===== config.mk =====
export PLATFORM = ihp-sg13g2
export DESIGN_NAME = i2c_write_sequencer
export DESIGN_NICKNAME = d
export VERILOG_FILES = /design/src/rtl/i2c_seq_pkg.sv /design/src/rtl/i2c_seq_fifo.sv /design/src/rtl/i2c_write_sequencer.sv
export SDC_FILE = /design/constraint.sdc
export NUM_CORES = 1
export LEC_CHECK = 0
export ABC_CLOCK_PERIOD_IN_PS = 1300
export BUFFER_PORTS_ARGS = -buffer_cell sg13g2_buf_4
export CAP_MARGIN = 20
export CELL_PAD_IN_SITES_DETAIL_PLACEMENT = 2
export CELL_PAD_IN_SITES_GLOBAL_PLACEMENT = 2
export CORE_ASPECT_RATIO = 1.5
export CORE_MARGIN = 20
export CORE_UTILIZATION = 35
export CTS_BUF_LIST = sg13g2_buf_2 sg13g2_buf_4 sg13g2_buf_8
export CTS_CLUSTER_SIZE = 8
export DETAILED_ROUTE_END_ITERATION = 8
export GPL_ROUTABILITY_DRIVEN = 0
export PLACE_DENSITY = 0.66
export SLEW_MARGIN = 30
export SYNTH_ARGS = -nofsm -noshare
export SYNTH_HDL_FRONTEND = slang
export SYNTH_HIERARCHICAL = 1
export SYNTH_SLANG_ARGS = --single-unit
export TNS_END_PERCENT = 10

===== constraint.sdc =====
create_clock -name clk -period 1.3 [get_ports clk]
set_input_delay 0.39 -clock clk [delete_from_list [all_inputs] [get_ports clk]]
set_output_delay 0.39 -clock clk [all_outputs]
set_load 0.05 [all_outputs]

===== src/rtl/i2c_seq_pkg.sv =====
// rtl/i2c_seq_pkg.sv - shared state encoding and constants for the I2C write sequencer
package i2c_seq_pkg;

  typedef enum logic [2:0] {
    ST_IDLE  = 3'd0,
    ST_START = 3'd1,
    ST_ADDR  = 3'd2,
    ST_REG   = 3'd3,
    ST_LOAD  = 3'd4,
    ST_DATA  = 3'd5,
    ST_STOP  = 3'd6
  } seq_state_t;

  localparam logic I2C_WR_BIT         = 1'b0;
  localparam int   DEFAULT_FIFO_DEPTH = 16;

  function automatic logic [7:0] addr_byte(input logic [6:0] dev);
    return {dev, I2C_WR_BIT};
  endfunction

endpackage


===== src/rtl/i2c_seq_fifo.sv =====
// rtl/i2c_seq_fifo.sv - payload byte FIFO; power-of-2 depth so pointers wrap naturally
module i2c_seq_fifo
  import i2c_seq_pkg::*;
#(
  parameter int DEPTH = DEFAULT_FIFO_DEPTH
) (
  input  logic       clk,
  input  logic       reset_n,
  input  logic       push,
  input  logic [7:0] push_data,
  input  logic       pop,
  output logic [7:0] pop_data,
  output logic       full,
  output logic       empty
);

  localparam int AW = $clog2(DEPTH);

  logic [7:0]    mem [DEPTH];
  logic [AW-1:0] wr_ptr;
  logic [AW-1:0] rd_ptr;
  logic [AW:0]   count;
  logic          do_push;
  logic          do_pop;

  // A push against a full FIFO is dropped even if a pop happens in the same cycle.
  assign full     = (count == (AW+1)'(DEPTH));
  assign empty    = (count == '0);
  assign do_push  = push && !full;
  assign do_pop   = pop && !empty;
  assign pop_data = mem[rd_ptr];

  always_ff @(posedge clk or negedge reset_n) begin
    if (!reset_n) begin
      wr_ptr <= '0;
      rd_ptr <= '0;
      count  <= '0;
    end else begin
      if (do_push) wr_ptr <= wr_ptr + AW'(1);
      if (do_pop)  rd_ptr <= rd_ptr + AW'(1);
      case ({do_push, do_pop})
        2'b10:   count <= count + (AW+1)'(1);
        2'b01:   count <= count - (AW+1)'(1);
        default: count <= count;
      endcase
    end
  end

  always_ff @(posedge clk) begin
    if (do_push) mem[wr_ptr] <= push_data;
  end

endmodule


===== src/rtl/i2c_write_sequencer.sv =====
// rtl/i2c_write_sequencer.sv - drives a bit-level I2C master through START/addr/reg/payload/STOP writes
// Optional underrun watchdog: I2C_SEQ_UNDERRUN_TIMEOUT_EN
module i2c_write_sequencer
  import i2c_seq_pkg::*;
#(
  parameter int FIFO_DEPTH     = DEFAULT_FIFO_DEPTH,
  parameter int LEN_W          = 8,
  parameter int TIMEOUT_CYCLES = 1_000_000
) (
  input  logic             clk,
  input  logic             reset_n,
  input  logic             cmd_valid,
  output logic             cmd_ready,
  input  logic [6:0]       cmd_dev_addr,
  input  logic [7:0]       cmd_reg_addr,
  input  logic [LEN_W-1:0] cmd_len,
  input  logic [7:0]       wr_data,
  input  logic             wr_valid,
  output logic             wr_ready,
  output logic             busy,
  output logic             done,
  output logic             err,
  output logic [7:0]       m_tx_data,
  output logic             m_start,
  output logic             m_stop,
  output logic             m_i2c_en,
  input  logic             m_ready,
  input  logic             m_tx_done
);

  seq_state_t       state;
  logic [7:0]       reg_addr_q;
  logic [LEN_W-1:0] remaining;
  logic             fifo_full;
  logic             fifo_empty;
  logic             fifo_pop;
  logic [7:0]       fifo_rdata;

  assign wr_ready = !fifo_full;
  assign fifo_pop = (state == ST_LOAD) && !fifo_empty;

  i2c_seq_fifo #(
    .DEPTH (FIFO_DEPTH)
  ) u_fifo (
    .clk       (clk),
    .reset_n   (reset_n),
    .push      (wr_valid),
    .push_data (wr_data),
    .pop       (fifo_pop),
    .pop_data  (fifo_rdata),
    .full      (fifo_full),
    .empty     (fifo_empty)
  );

`ifdef I2C_SEQ_UNDERRUN_TIMEOUT_EN
  localparam int TW = $clog2(TIMEOUT_CYCLES + 1);

  logic [TW-1:0] stall_cnt;
  logic          stalled;
  logic          underrun_timeout;
  logic          aborted;

  assign stalled          = (state == ST_LOAD) && fifo_empty;
  assign underrun_timeout = stalled && (stall_cnt == TW'(TIMEOUT_CYCLES - 1));

  // Counts only while starved in LOAD; any pop or state change restarts it.
  always_ff @(posedge clk or negedge reset_n) begin
    if (!reset_n) begin
      stall_cnt <= '0;
    end else if (stalled && !underrun_timeout) begin
      stall_cnt <= stall_cnt + TW'(1);
    end else begin
      stall_cnt <= '0;
    end
  end
`else
  logic unused_timeout_cfg;
  assign unused_timeout_cfg = (TIMEOUT_CYCLES > 0);
  assign err                = 1'b0;
`endif

  always_ff @(posedge clk or negedge reset_n) begin
    if (!reset_n) begin
      state      <= ST_IDLE;
      cmd_ready  <= 1'b1;
      busy       <= 1'b0;
      done       <= 1'b0;
      m_tx_data  <= '0;
      m_start    <= 1'b0;
      m_stop     <= 1'b0;
      m_i2c_en   <= 1'b0;
      reg_addr_q <= '0;
      remaining  <= '0;
`ifdef I2C_SEQ_UNDERRUN_TIMEOUT_EN
      err        <= 1'b0;
      aborted    <= 1'b0;
`endif
    end else begin
      done <= 1'b0;
`ifdef I2C_SEQ_UNDERRUN_TIMEOUT_EN
      err  <= 1'b0;
`endif
      case (state)
        ST_IDLE: begin
          if (cmd_valid && cmd_ready) begin
            reg_addr_q <= cmd_reg_addr;
            remaining  <= cmd_len;
            m_tx_data  <= addr_byte(cmd_dev_addr);
            m_start    <= 1'b1;
            m_i2c_en   <= 1'b1;
            m_stop     <= 1'b0;
            cmd_ready  <= 1'b0;
            busy       <= 1'b1;
            state      <= ST_START;
`ifdef I2C_SEQ_UNDERRUN_TIMEOUT_EN
            aborted    <= 1'b0;
`endif
          end
        end

        // Drop start as soon as the master leaves IDLE so it cannot re-trigger.
        ST_START: begin
          if (!m_ready) begin
            m_start <= 1'b0;
            state   <= ST_ADDR;
          end
        end

        ST_ADDR: begin
          if (m_tx_done) begin
            m_tx_data <= reg_addr_q;
            state     <= ST_REG;
          end
        end

        ST_REG, ST_DATA: begin
          if (m_tx_done) begin
            if (remaining != '0) begin
              state <= ST_LOAD;
            end else begin
              m_stop   <= 1'b1;
              m_i2c_en <= 1'b1;
              state    <= ST_STOP;
            end
          end
        end

        // With no data, releasing i2c_en parks the master in HOLD with SCL low.
        ST_LOAD: begin
          if (!fifo_empty) begin
            m_tx_data <= fifo_rdata;
            m_i2c_en  <= 1'b1;
            remaining <= remaining - LEN_W'(1);
            state     <= ST_DATA;
          end else begin
            m_i2c_en <= 1'b0;
`ifdef I2C_SEQ_UNDERRUN_TIMEOUT_EN
            if (underrun_timeout) begin
              m_stop   <= 1'b1;
              m_i2c_en <= 1'b1;
              aborted  <= 1'b1;
              state    <= ST_STOP;
            end
`endif
          end
        end

        ST_STOP: begin
          if (m_ready) begin
            m_stop    <= 1'b0;
            m_i2c_en  <= 1'b0;
            m_start   <= 1'b0;
            cmd_ready <= 1'b1;
            busy      <= 1'b0;
            state     <= ST_IDLE;
`ifdef I2C_SEQ_UNDERRUN_TIMEOUT_EN
            if (aborted) err <= 1'b1;
            else         done <= 1'b1;
`else
            done      <= 1'b1;
`endif
          end
        end

        default: state <= ST_IDLE;
      endcase
    end
  end

endmodule


Word level (Yosys, flattened, before mapping)
Memory sizes are Yosys's and may differ from the RTL's. Cells that the tools add are included.

Add/subtract/negate cells: 5. Reductions and logical operators: 25. Equal/unequal tests: 16. Muxes and demuxes: 33.

Operator list (count): two-way mux 8 bit (5); case mux 8 bit (3 select lines) (1); two-way mux 3 bit (6); case mux 3 bit (6 select lines) (1); case mux 8 bit (2 select lines) (1); != test 2 bit, second input constant (7); two-way mux 1 bit (12); case mux 5 bit (2 select lines) (1); AND reduction 5 bit (2); == test 3 bit, second input constant (3); nonzero test 3 bit (3); adder 4 x 1 -> 4 bit, second input constant (2); AND reduction 4 bit (2); nonzero test 8 bit (1); subtractor 8 x 1 -> 8 bit, second input constant (1); == test 3 x 2 -> 1 bit, second input constant (2); case mux 1 bit (3 select lines) (2); AND reduction 3 bit (2); AND reduction 6 bit (1); nonzero test 2 bit (3); adder 5 x 1 -> 5 bit, second input constant (1); == test 5 bit, second input constant (1); zero test 5 bit (1); subtractor 5 x 1 -> 5 bit, second input constant (1); other kinds (12) (17).

Input bits: 37. Memories kept: 1. Logic and storage cells: 93. Output and inout bits: 16. Memory bits (writable): 128. Flip-flop bits (word level): 46.

Memory list: u_fifo.mem (depth 16, bits a word 8, read ports 1, clocked after memory_dff 0, wr ports 1, line i2c_seq_fifo.sv:19) `logic [7:0] mem [DEPTH];`.

Longest topological paths before layout
Gate-level depths: netlist (run 1).

Depth in word-level cells: 6. Mapped depth: 10. Depth with buffers taken out: 8.

By module
Netlist (run 1), hierarchy kept.

By module, submodules not included: i2c_seq_fifo (instances 1, cells an instance 483, area an instance 12551.6 um^2, sequential area each 6907.4 um^2); i2c_write_sequencer (instances 1, cells an instance 234, area an instance 3615.0 um^2, sequential area each 1616.6 um^2).

Least setup slack after synthesis (run 1)
No wires, ideal clock.

Path type: reg2reg. Start: register u_fifo.rd_ptr[0]. End: register m_tx_data[2]. Setup slack: -0.065 ns. Clock period less this slack: 1.365 ns. Arrival time: 1.239 ns. Buffers on the path: 3. Cell stages (with the launch flop): 11. Data required time: 1.174 ns. Cell sequence: dfrbpq_1 -> buf_1 -> buf_2 -> buf_4 -> mux4_1 -> a22oi_1 -> o21ai_1 -> a22oi_1 -> nor2_1 -> a21oi_1 -> a22oi_1.

Cells in the longest elaborated chain, start to end: 3.

Ends and longest elaborated chain: start, declared (line i2c_seq_fifo.sv:21) `logic [AW-1:0] rd_ptr;`; start signal, assigned (line i2c_seq_fifo.sv:40) `if (do_pop) rd_ptr <= rd_ptr + AW'(1);`; memory (16 x 8 bit); named net fifo_rdata[2] (line i2c_write_sequencer.sv:37) `logic [7:0] fifo_rdata;`; two-way mux 8 bit (line i2c_write_sequencer.sv:150) `if (!fifo_empty) begin`; case mux 8 bit (3 select lines) (line i2c_write_sequencer.sv:103) `case (state)`; end signal, assigned (line i2c_write_sequencer.sv:108) `m_tx_data <= addr_byte(cmd_dev_addr);`; end signal, assigned (line i2c_write_sequencer.sv:131) `m_tx_data <= reg_addr_q;`; end signal, assigned (line i2c_write_sequencer.sv:151) `m_tx_data <= fifo_rdata;`; end, declared (line i2c_write_sequencer.sv:23) `output logic [7:0] m_tx_data,`.

The timed path passes the listed nets, and every way through them passes these cells. The select of a mux whose other input is x is not followed. A chain may end at the register's enable or synchronous reset.

Worst setup path after layout (run 1)
Start: register u_fifo.count[0]. End: output port wr_ready.

Cells in the longest elaborated chain, start to end: 2.

Ends and longest elaborated chain: start, declared (line i2c_seq_fifo.sv:22) `logic [AW:0] count;`; start signal, assigned (line i2c_seq_fifo.sv:42) `2'b10: count <= count + (AW+1)'(1);`; start signal, assigned (line i2c_seq_fifo.sv:43) `2'b01: count <= count - (AW+1)'(1);`; start signal, assigned (line i2c_seq_fifo.sv:44) `default: count <= count;`; == test 5 bit (line i2c_seq_fifo.sv:27) `assign full = (count == (AW+1)'(DEPTH));`; named net fifo_full (line i2c_write_sequencer.sv:34) `logic fifo_full;`; zero test 1 bit (line i2c_write_sequencer.sv:39) `assign wr_ready = !fifo_full;`; end, declared (line i2c_write_sequencer.sv:19) `output logic wr_ready,`.

The timed path passes the listed nets, and every way through them passes these cells.

==> results.sh, run 1 <==
export IMPL_cts_sinks=174
export IMPL_global_route_wire_length_before_repair_um=51100
export IMPL_clock_tree_from_tritoncts="built"
export IMPL_fmax_mhz=692
export IMPL_register_area_mm2=0.00853
export IMPL_hold_class="in -> reg"
export IMPL_period_minus_slack_ns=1.44
export IMPL_final_hold_slack_ns=0.273
export IMPL_avgViaCountPerCell=6.10
export IMPL_drt_drc_violations_left=0
export IMPL_multiplexer_area_fraction_after_synthesis_pct=22.8
export IMPL_peakVddDrop_mv=11.1
export IMPL_worst_endpoint_arrival_ns=1.05
export IMPL_post_synthesis_share_of_cell_area_spent_on_and_or_nand_and_nor_gates_pct=7.88
export IMPL_grt_overflow_total=0
export IMPL_synth_compound_area_share_pct=7.61
export IMPL_pwr_share_seq_pct=49.9
export IMPL_tap_cells=0
export IMPL_failing_checks="max-fanout violations, negative setup slack"
export IMPL_die_x_um=215
export IMPL_route_layer_metal2_wl_um=21200
export IMPL_fp_row_count=68
export IMPL_netlist_instances=717
export IMPL_outcome="complete, but fails checks"
export IMPL_layout_filler_cells=2782
export IMPL_critPathRequiredTime_ns=0.91
export IMPL_postRouteAntennaNets=0
export IMPL_start_util_pct=35.9
export IMPL_p_switching_w=0.00590
export IMPL_cts_hold_repair_buffers=0
export IMPL_crit_path_max_delay_cell_type="or4_1"
export IMPL_wl_metal3_um=12500
export IMPL_chipHeight_um=303
export IMPL_share_of_synthesized_area_occupied_by_flip_flops_and_latches_pct=52.7
export IMPL_number_of_buffers_added_by_the_clock_tree_synthesis_step=49
export IMPL_drv_slew=0
export IMPL_critical_path_cell_chain="or4_1, buf_2, nor2_2, inv_2, buf_8"
export IMPL_timing_critical_path_from_type="register"
export IMPL_synth_ff_latch_count=174
export IMPL_postRouteWirelength_um=34000
export IMPL_post_synth_cell_area_avg_um2=22.5
export IMPL_grt_setup_unrepaired="true"
export IMPL_power_per_cell_area_mw_per_mm2=1190
export IMPL_top_layer="Metal4"
export IMPL_clock_tree_buffer_depth=3
export IMPL_port_buffers=51
export IMPL_crit_path_max_incr_delay_ns=0.25
export IMPL_maxcap_violations=0
export IMPL_fin_nets=1032
export IMPL_area_growth_syn_to_layout_pct=21.8
export IMPL_critical_path_endpoint_type="output pin"
export IMPL_path_clk_slew_ns=0.03
export IMPL_insertedDiodeCount=0
export IMPL_dieArea_mm2=0.0653
export IMPL_gr_usage_all_layers_pct=6.90
export IMPL_core_region_area_mm2=0.0450
export IMPL_antenna_found_initial=0
export IMPL_drt_first_iter_violations=241
export IMPL_clockRootBuffer="buf_8"
export IMPL_vias=6138
export IMPL_tightest_slew_ns=0.363
export IMPL_drv_fanout=1
export IMPL_sw_frac_of_total_pct=25.1
export IMPL_drt_pass1_iterations=4
export IMPL_skew_ns=0.00608
export IMPL_max_slew_margin_pct=85.5
export IMPL_hold_violations=0
export IMPL_finalPower_w=0.0235
export IMPL_route_detailed_wl_per_inst_um=33.7
export IMPL_place_detailed_hpwl_um=26000
export IMPL_leakagePower_nw=1710
export IMPL_synth_cell_types=40
export IMPL_combinational_family_with_the_most_area_after_synthesis="multiplexers"
export IMPL_multi_input_area_mm2=0.00636
export IMPL_postLayoutSetupSlackWorst_ns=-0.145
export IMPL_share_clk_of_total_power_pct=18.8
export IMPL_wl_metal4_um=333
export IMPL_layout_drive_gt1_share_pct=19.8
export IMPL_post_route_period_util_pct=111
export IMPL_count_of_boundary_i_o_pins=53
export IMPL_synthesis_area_mm2=0.0162
export IMPL_path_class="reg -> out"
export IMPL_worst_skew_pair_late_latency_ns=0.31
export IMPL_synth_xor_area_share_pct=0.898
export IMPL_first_global_vias=6809
export IMPL_largest_net_degree_at_the_start_of_global_routing=17
export IMPL_power_internal_w=0.0176
export IMPL_ctsHtreeMaxLevel=5
export IMPL_power_combinational_fraction_pct=31.3
export IMPL_ys_warn_count=4
export IMPL_critPathMaxFanout=3
export IMPL_setup_viol=114
==> cell usage after synthesis (all sizes together) <==
cell type,instances,area [um^2]
xor2,3,43.5
a22oi,39,423
a21oi,37,336
nand3,9,81.6
tiehi,1,7.26
xnor2,7,102
mux4,29,1100
or4,3,45.4
o21ai,40,363
or3,9,129
nor4,9,152
dfrbpq,174,8520
nor2,31,232
nor2b,8,79.8
nand2,22,160
nand4,2,21.8
tielo,1,7.26
mux2,141,2570
buf,75,1120
a221oi,4,58.1
inv,31,176
a21o,4,50.8
and2,17,156
nand2b,11,111
nor3,10,105
==> cell families after synthesis <==
| family | count (synthesis) |
|---|---|
| flip-flops | 174 |
| multiplexers | 170 |
| AND/OR/NAND/NOR | 131 |
| AO/OA/AOI/OAI | 124 |
| buffers and inverters | 106 |
| XOR/XNOR | 10 |
| other | 2 |
==> layout make-up <==
type | instances | share of cell area (%)
Multi-Input combinational cell | 435 | 32.3
Clock inverter | 14 | 0.387
Tie cell | 129 | 4.76
Clock buffer | 49 | 5.87
Inverter | 31 | 0.922
Timing Repair Buffer | 175 | 12.4
Sequential cell | 174 | 43.3
==> path summary, 6_finish.rpt <==
| kind | start | to | slack (ns) | depth (start not counted) |
|---|---|---|---|---|
| max | u_fifo/count[0]$_DFFE_PN0P_ | wr_ready | -0.14 | 5 |
| min in group asynchronous | reset_n | remaining[4]$_DFFE_PN0P_ | 0.29 | 1 |
| min | cmd_valid | cmd_ready$_DFFE_PN1P_ | 0.27 | 3 |
| max reg2reg | u_fifo/count[0]$_DFFE_PN0P_ | m_tx_data[4]$_DFFE_PN0P_ | -0.10 | 9 |
| max in group asynchronous | reset_n | u_fifo/rd_ptr[1]$_DFFE_PN0P_ | 0.68 | 2 |
| min reg2reg | m_tx_data[3]$_DFFE_PN0P_ | m_tx_data[3]$_DFFE_PN0P_ | 0.30 | 2 |
==> registers in the layout, indices dropped and copies added, names as in the netlist <==
name,count
busy,1
cmd_ready,1
done,1
m_i2c_en,1
m_start,1
m_stop,1
m_tx_data,8
reg_addr_q,8
remaining,8
state,3
u_fifo/count,5
u_fifo/mem,128
u_fifo/rd_ptr,4
u_fifo/wr_ptr,4
==> worst max-delay path: cells and delay by family, from the launching register on <==
family	cells	cell delay [ns]
simple gates	2	0.33
buf+inv	3	0.24
flops	1	0.18
==> power by group through the flow <==
stage	Clock (W)	Combinational, W	Sequential, W
floorplan	0	0.00523	0.0116
global placement	0	0.00696	0.0116
detailed placement	0	0.00718	0.0118
CTS	0.00449	0.00734	0.0117
global route	0.00472	0.00797	0.0119
finish	0.00442	0.00735	0.0117
==> metal layers <==
layer / up-vias / GRT usage [%]
Metal5: - / 0
Metal2: 2906 / 19.2
Metal1: 3180 / -
Metal4: 0 / 0.0658
Metal3: 52 / 9.25
==> metrics by stage <==
stage / util (%) / area [um^2] / worst slack [ns] / setup TNS [ns] / cells
after detailed placement: 40.0 / 18000 / -0.166 / -11.51 / 925
after global routing: 43.7 / 19700 / -0.228 / -20.77 / 1007
final: 43.7 / 19700 / -0.145 / -4.10 / 1007
after CTS: 43.3 / 19500 / -0.193 / -11.21 / 999
after global placement: 40.0 / 18000 / -0.106 / -7.10 / 925
after floorplan: - / 17100 / -0.0586 / -0.190 / 844
==> what timing repair did <==
item                                    CTS  global route
setup buffers                            11             8
gates resized for setup                  12            10
pin swaps                                16             8
endpoints found under the setup margin  122           153
==> layout by cell type, fill, tap and decap left out, types with 37 or more instances in the layout <==
master / instances
a21oi_1: 37
o21ai_1: 40
buf_4: 52
tiehi: 128
buf_1: 70
mux2_1: 132
dfrbpq_1: 172
a22oi_1: 39
inv_1: 40
buf_8: 75
Note: power is estimated with default switching activity, not from simulation.
==> run 2, diff against run 1 <==
--- a/config.mk
+++ b/config.mk
@@ -23,4 +23,4 @@
 export SYNTH_HDL_FRONTEND = slang
 export SYNTH_HIERARCHICAL = 1
 export SYNTH_SLANG_ARGS = --single-unit
-export TNS_END_PERCENT = 10
+export TNS_END_PERCENT = 100
==> constraint.sdc (replaced) <==
create_clock -name clk -period 1.3 [get_ports clk]
set_input_delay 0.39 -clock clk [delete_from_list [all_inputs] [get_ports clk]]
set_output_delay 0.39 -clock clk [all_outputs]
set_load 0.1 [all_outputs]
==> results.sh, run 2 (synthesized netlist as in run 1, its figures left out) <==
export IMPL_drv_slew=0
export IMPL_postRouteWirelength_um=35100
export IMPL_peakVddDrop_mv=18.9
export IMPL_outcome="complete, but fails checks"
export IMPL_port_buffers=51
export IMPL_path_class="reg -> out"
export IMPL_holdPathStages=2
export IMPL_drt_pass1_iterations=4
export IMPL_avgViaCountPerCell=6.10
export IMPL_tap_cells=0
export IMPL_final_common_cell="dfrbpq_1"
export IMPL_ff_to_ff_path_depth=8
export IMPL_timing_critical_path_from_type="register"
export IMPL_worst_endpoint_arrival_ns=1.13
export IMPL_drt_first_iter_violations=339
export IMPL_fin_nets=1054
export IMPL_gr_usage_all_layers_pct=7.17
export IMPL_antenna_found_initial=0
export IMPL_dieArea_mm2=0.0653
export IMPL_clock_tree_from_tritoncts="built"
export IMPL_r2r_start="u_fifo/count[0]$_DFFE_PN0P_"
export IMPL_final_util_pct=44.5
export IMPL_grt_setup_unrepaired="true"
export IMPL_placement_setup_worst_slack_ns=-0.178
export IMPL_die_x_um=215
export IMPL_fin_tns_setup_ns=-15.80
export IMPL_layout_filler_cells=2744
export IMPL_global_route_wire_length_before_repair_um=52900
export IMPL_register_with_the_most_flip_flops="u_fifo/mem"
export IMPL_vias=6280
export IMPL_drv_fanout=1
export IMPL_chipHeight_um=303
export IMPL_maxcap_violations=0
export IMPL_final_hold_slack_ns=0.274
export IMPL_critical_path_endpoint_type="output pin"
export IMPL_cts_sinks=174
export IMPL_number_of_buffers_added_by_the_clock_tree_synthesis_step=49
export IMPL_end_point_of_the_most_critical_hold_path="reg_addr_q[0]$_DFFE_PN0P_"
export IMPL_count_of_boundary_i_o_pins=53
export IMPL_start_util_pct=35.9
export IMPL_reg2reg_slack_ns=-0.19
export IMPL_worst_r2r_endpoint="u_fifo/mem[14][5]$_DFFE_PP_"
export IMPL_leakagePower_nw=1700
export IMPL_grt_overflow_total=0
export IMPL_setup_viol=142
export IMPL_final_cell_mix="173 x dfrbpq_1, 132 x mux2_1, 128 x tiehi, 83 x buf_8, 76 x buf_1"
export IMPL_tightest_slew_ns=0.303
export IMPL_ctsHtreeMaxLevel=5
export IMPL_critPathMaxFanout=2
export IMPL_postLayoutSetupSlackWorst_ns=-0.215
export IMPL_post_route_period_util_pct=117
export IMPL_period_minus_slack_ns=1.52
export IMPL_core_region_area_mm2=0.0450
export IMPL_hold_class="in -> reg"
export IMPL_fmax_mhz=660
export IMPL_power_per_cell_area_mw_per_mm2=1210
export IMPL_clock_tree_buffer_depth=3
export IMPL_failing_checks="max-fanout violations, negative setup slack"
export IMPL_drt_drc_violations_left=0
export IMPL_largest_register_ff_count=128
export IMPL_layout_drive_gt1_share_pct=21.7
export IMPL_skew_ns=0.00545
export IMPL_first_global_vias=6954
export IMPL_largest_net_degree_at_the_start_of_global_routing=17
export IMPL_worst_skew_pair_late_latency_ns=0.31
export IMPL_place_detailed_hpwl_um=26400
export IMPL_area_growth_syn_to_layout_pct=24.1
export IMPL_insertedDiodeCount=0
export IMPL_clockRootBuffer="buf_8"
export IMPL_fp_row_count=68
export IMPL_hold_violations=0
export IMPL_max_slew_margin_pct=87.9
export IMPL_path_clk_slew_ns=0.03
export IMPL_postRouteAntennaNets=0
export IMPL_timing_hold_worst_start="cmd_reg_addr[0]"
export IMPL_critPathRequiredTime_ns=0.91
export IMPL_route_detailed_wl_per_inst_um=34.1
[run 2: cell types whose count changed in the layout (fill, tap and decap cells not counted), moves of 2 or more]
cell     change
buf_2        +6
inv_1        +2
buf_1        +6
a21oi_2      +7
buf_4        +2
inv_2        -2
nor2b_1      -2
a21oi_1      -7
nor2b_2      +2
buf_8        +8
[run 2: worst max-delay path by stage]
stage,endpoint,startpoint
3_3_place_gp,u_fifo/mem[4][4]$_DFFE_PP_,wr_valid
2_1_floorplan,u_fifo/mem[9][0]$_DFFE_PP_,u_fifo/count[0]$_DFFE_PN0P_
5_1_grt,wr_ready,u_fifo/count[0]$_DFFE_PN0P_
6_report,wr_ready,u_fifo/count[0]$_DFFE_PN0P_
3_5_place_dp,u_fifo/mem[4][0]$_DFFE_PP_,wr_valid
4_1_cts,wr_ready,u_fifo/count[3]$_DFFE_PN0P_
[run 2: repair_timing]
action | in CTS | in global routing
pin swaps | 38 | 22
setup buffers | 18 | 14
resized for setup | 41 | 19
endpoints found under the hold margin | 0 | 0
setup endpoints to repair | 128 | 156
hold buffers | 0 | 0
[run 2: worst max-delay path: stages, from the launching register on]
cell and delay (ns):
dfrbpq_1 0.17, or4_1 0.23, buf_2 0.10, buf_8 0.07, nor2_2 0.08, inv_2 0.06
buf_16 0.09
[run 2: where the power goes]
group	total (W)	internal (W)	switching (W)
combinational	0.00812	0.00432	0.00379
sequential	0.0117	0.0107	0.00103
clock	0.00447	0.00279	0.00168
[run 2: final cells by class]
cell class | count | area (um^2) | area share (%)
repair buffers | 197 | 2760 | 13.8
multi-input cells | 435 | 6420 | 32.0
clock inverters | 14 | 76.2 | 0.380
inverters | 31 | 178 | 0.886
tie cells | 129 | 936 | 4.67
clock buffers | 49 | 1160 | 5.76
flip-flops and latches | 174 | 8530 | 42.5
[run 2: per-stage QoR]
stage | total power [W] | cells | area [um^2]
6_report | 0.0243 | 1029 | 20100
5_1_grt | 0.0254 | 1029 | 20100
4_1_cts | 0.0242 | 1019 | 19800
3_5_place_dp | 0.0193 | 940 | 18100
3_3_place_gp | 0.0190 | 940 | 18100
2_1_floorplan | 0.0171 | 844 | 17100
[run 2: metal layers]
| layer | global-route usage [%] | part of all wire (%) | up-vias | wire length [um] |
|---|---|---|---|---|
| Metal5 | 0 | 0 | - | 0 |
| Metal4 | 0.0526 | 0.84 | 0 | 295 |
| Metal3 | 9.66 | 37 | 50 | 13000 |
| Metal1 | - | - | 3217 | - |
| Metal2 | 19.9 | 62 | 3013 | 21800 |
==> run 3, diff against run 2 <==
--- a/config.mk
+++ b/config.mk
@@ -17,6 +17,7 @@
 export CTS_CLUSTER_SIZE = 8
 export DETAILED_ROUTE_END_ITERATION = 8
 export GPL_ROUTABILITY_DRIVEN = 0
+export MAX_ROUTING_LAYER = Metal4
 export PLACE_DENSITY = 0.66
 export SLEW_MARGIN = 30
 export SYNTH_ARGS = -nofsm -noshare
==> results.sh, run 3 (synthesized netlist as in run 1, its figures left out) <==
export IMPL_outcome="complete, but fails checks"
export IMPL_failing_checks="max-fanout violations, negative setup slack"
export IMPL_share_clk_of_total_power_pct=18.4
export IMPL_peakVddDrop_mv=18.8
export IMPL_global_route_wire_length_before_repair_um=53100
export IMPL_leakagePower_nw=1700
export IMPL_final_instance_count_excl_fill=1030
export IMPL_drt_first_iter_violations=274
export IMPL_timing_critical_path_from_type="register"
export IMPL_dieArea_mm2=0.0653
export IMPL_p_switching_w=0.00650
export IMPL_port_buffers=51
export IMPL_fin_nets=1055
export IMPL_tap_cells=0
export IMPL_power_internal_w=0.0178
export IMPL_final_cell_mix="173 x dfrbpq_1, 132 x mux2_1, 128 x tiehi, 82 x buf_8, 78 x buf_1"
export IMPL_place_detailed_hpwl_um=26400
export IMPL_largest_register_ff_count=128
export IMPL_final_common_cell="dfrbpq_1"
export IMPL_skew_ns=0.00645
export IMPL_postRouteWirelength_um=35200
export IMPL_setup_viol=142
export IMPL_gr_usage_all_layers_pct=9.87
export IMPL_fmax_mhz=660
export IMPL_drt_pass1_iterations=4
export IMPL_crit_path_max_incr_delay_ns=0.23
export IMPL_grt_setup_unrepaired="true"
export IMPL_power_combinational_fraction_pct=33.4
export IMPL_drv_fanout=1
export IMPL_route_detailed_wl_per_inst_um=34.2
export IMPL_maxcap_violations=0
export IMPL_r2r_start="u_fifo/count[0]$_DFFE_PN0P_"
export IMPL_antenna_found_initial=0
export IMPL_placement_cell_area_mm2=0.0181
export IMPL_insertedDiodeCount=0
export IMPL_critical_path_cell_chain="or4_1, buf_2, buf_8, nor2_2, inv_2, buf_16"
export IMPL_register_with_the_most_flip_flops="u_fifo/mem"
export IMPL_layout_drive_gt1_share_pct=21.6
export IMPL_area_growth_syn_to_layout_pct=24.0
export IMPL_number_of_buffers_added_by_the_clock_tree_synthesis_step=49
export IMPL_grt_overflow_total=0
export IMPL_final_util_pct=44.5
export IMPL_placement_setup_worst_slack_ns=-0.178
export IMPL_die_x_um=215
export IMPL_hold_class="in -> reg"
export IMPL_hold_violations=0
export IMPL_fin_tns_setup_ns=-16.59
export IMPL_worstSetupEndpoint="wr_ready"
export IMPL_ff_to_ff_path_depth=8
export IMPL_count_of_boundary_i_o_pins=53
export IMPL_start_util_pct=35.9
export IMPL_worst_setup_path_startpoint="u_fifo/count[0]$_DFFE_PN0P_"
export IMPL_clock_tree_from_tritoncts="built"
export IMPL_worst_skew_pair_late_latency_ns=0.31
export IMPL_drv_slew=0
export IMPL_chipHeight_um=303
export IMPL_clockRootBuffer="buf_8"
export IMPL_reg2reg_slack_ns=-0.20
export IMPL_postRouteAntennaNets=0
export IMPL_avgViaCountPerCell=6.03
export IMPL_core_region_area_mm2=0.0450
export IMPL_cts_sinks=174
export IMPL_dpl_cell_count=940
export IMPL_path_clk_slew_ns=0.03
export IMPL_post_route_period_util_pct=117
export IMPL_pwr_share_seq_pct=48.2
export IMPL_path_class="reg -> out"
export IMPL_tightest_slew_ns=0.313
export IMPL_design_area_final_mm2=0.0200
export IMPL_fp_row_count=68
export IMPL_critPathRequiredTime_ns=0.91
export IMPL_first_global_vias=6971
export IMPL_cpLargestDelayFamily="buffers and inverters"
export IMPL_max_slew_margin_pct=87.5
export IMPL_clock_tree_buffer_depth=3
export IMPL_critPathMaxFanout=2
export IMPL_sw_frac_of_total_pct=26.7
export IMPL_critical_path_endpoint_type="output pin"
export IMPL_period_minus_slack_ns=1.52
export IMPL_crit_path_max_delay_cell_type="or4_1"
export IMPL_worst_endpoint_arrival_ns=1.13
export IMPL_vias=6211
export IMPL_worst_r2r_endpoint="u_fifo/mem[14][3]$_DFFE_PP_"
export IMPL_cts_hold_repair_buffers=0
export IMPL_worstPathBufferInverterCount=4
export IMPL_postLayoutSetupSlackWorst_ns=-0.216
export IMPL_ctsHtreeMaxLevel=5
export IMPL_critical_path_depth=6
export IMPL_largest_net_degree_at_the_start_of_global_routing=17
export IMPL_power_per_cell_area_mw_per_mm2=1210
export IMPL_drt_drc_violations_left=0
run 3: how the worst min path moves through the flow:
stage                                   startpoint                         to  slack, ns  depth (start not counted)
after detailed placement        m_stop$_DFFE_PN0P_         m_stop$_DFFE_PN0P_       0.29                          2
after CTS                          cmd_reg_addr[6]  reg_addr_q[6]$_DFFE_PN0P_       0.25                          2
final                              cmd_reg_addr[0]  reg_addr_q[0]$_DFFE_PN0P_       0.27                          2
after global placement    remaining[2]$_DFFE_PN0P_   remaining[2]$_DFFE_PN0P_       0.29                          2
after floorplan           remaining[2]$_DFFE_PN0P_   remaining[2]$_DFFE_PN0P_       0.27                          2
after global routing               cmd_reg_addr[6]  reg_addr_q[6]$_DFFE_PN0P_       0.23                          2
run 3: stage by stage:
step / hold slack (ns) / total power, W
after floorplan: 0.271 / 0.0171
after global placement: 0.291 / 0.0190
after detailed placement: 0.295 / 0.0193
after CTS: 0.245 / 0.0242
after global routing: 0.226 / 0.0254
final: 0.273 / 0.0243
run 3: repair_timing:
action	CTS	global route
gates resized for setup	41	17
endpoints found under the setup margin	128	157
setup buffers	18	15
pin swaps	38	21
run 3: cell type report:
class	instances	area, um^2
Clock buffer	49	1160
Multi-Input combinational cell	435	6420
Tie cell	129	936
Sequential cell	174	8530
Fill cell	2744	25000
Clock inverter	14	76.2
Timing Repair Buffer	198	2750
Inverter	31	178
run 3: power groups by stage:
stage	clock network [W]	logic [W]	registers [W]
2_1_floorplan	0	0.00527	0.0119
3_3_place_gp	0	0.00730	0.0117
3_5_place_dp	0	0.00754	0.0118
4_1_cts	0.00453	0.00792	0.0117
5_1_grt	0.00478	0.00868	0.0119
6_report	0.00447	0.00811	0.0117
run 3: per-layer routing:
metal / part of all wire [%] / wire [um] / GRT usage [%] / vias to the layer above
Metal1: - / - / - / 3214
Metal2: 62 / 21900 / 19.9 / 2934
Metal3: 37 / 12900 / 9.71 / 63
Metal4: 1.3 / 471 / 0.0526 / 0
Metal5: 0 / 0 / - / -
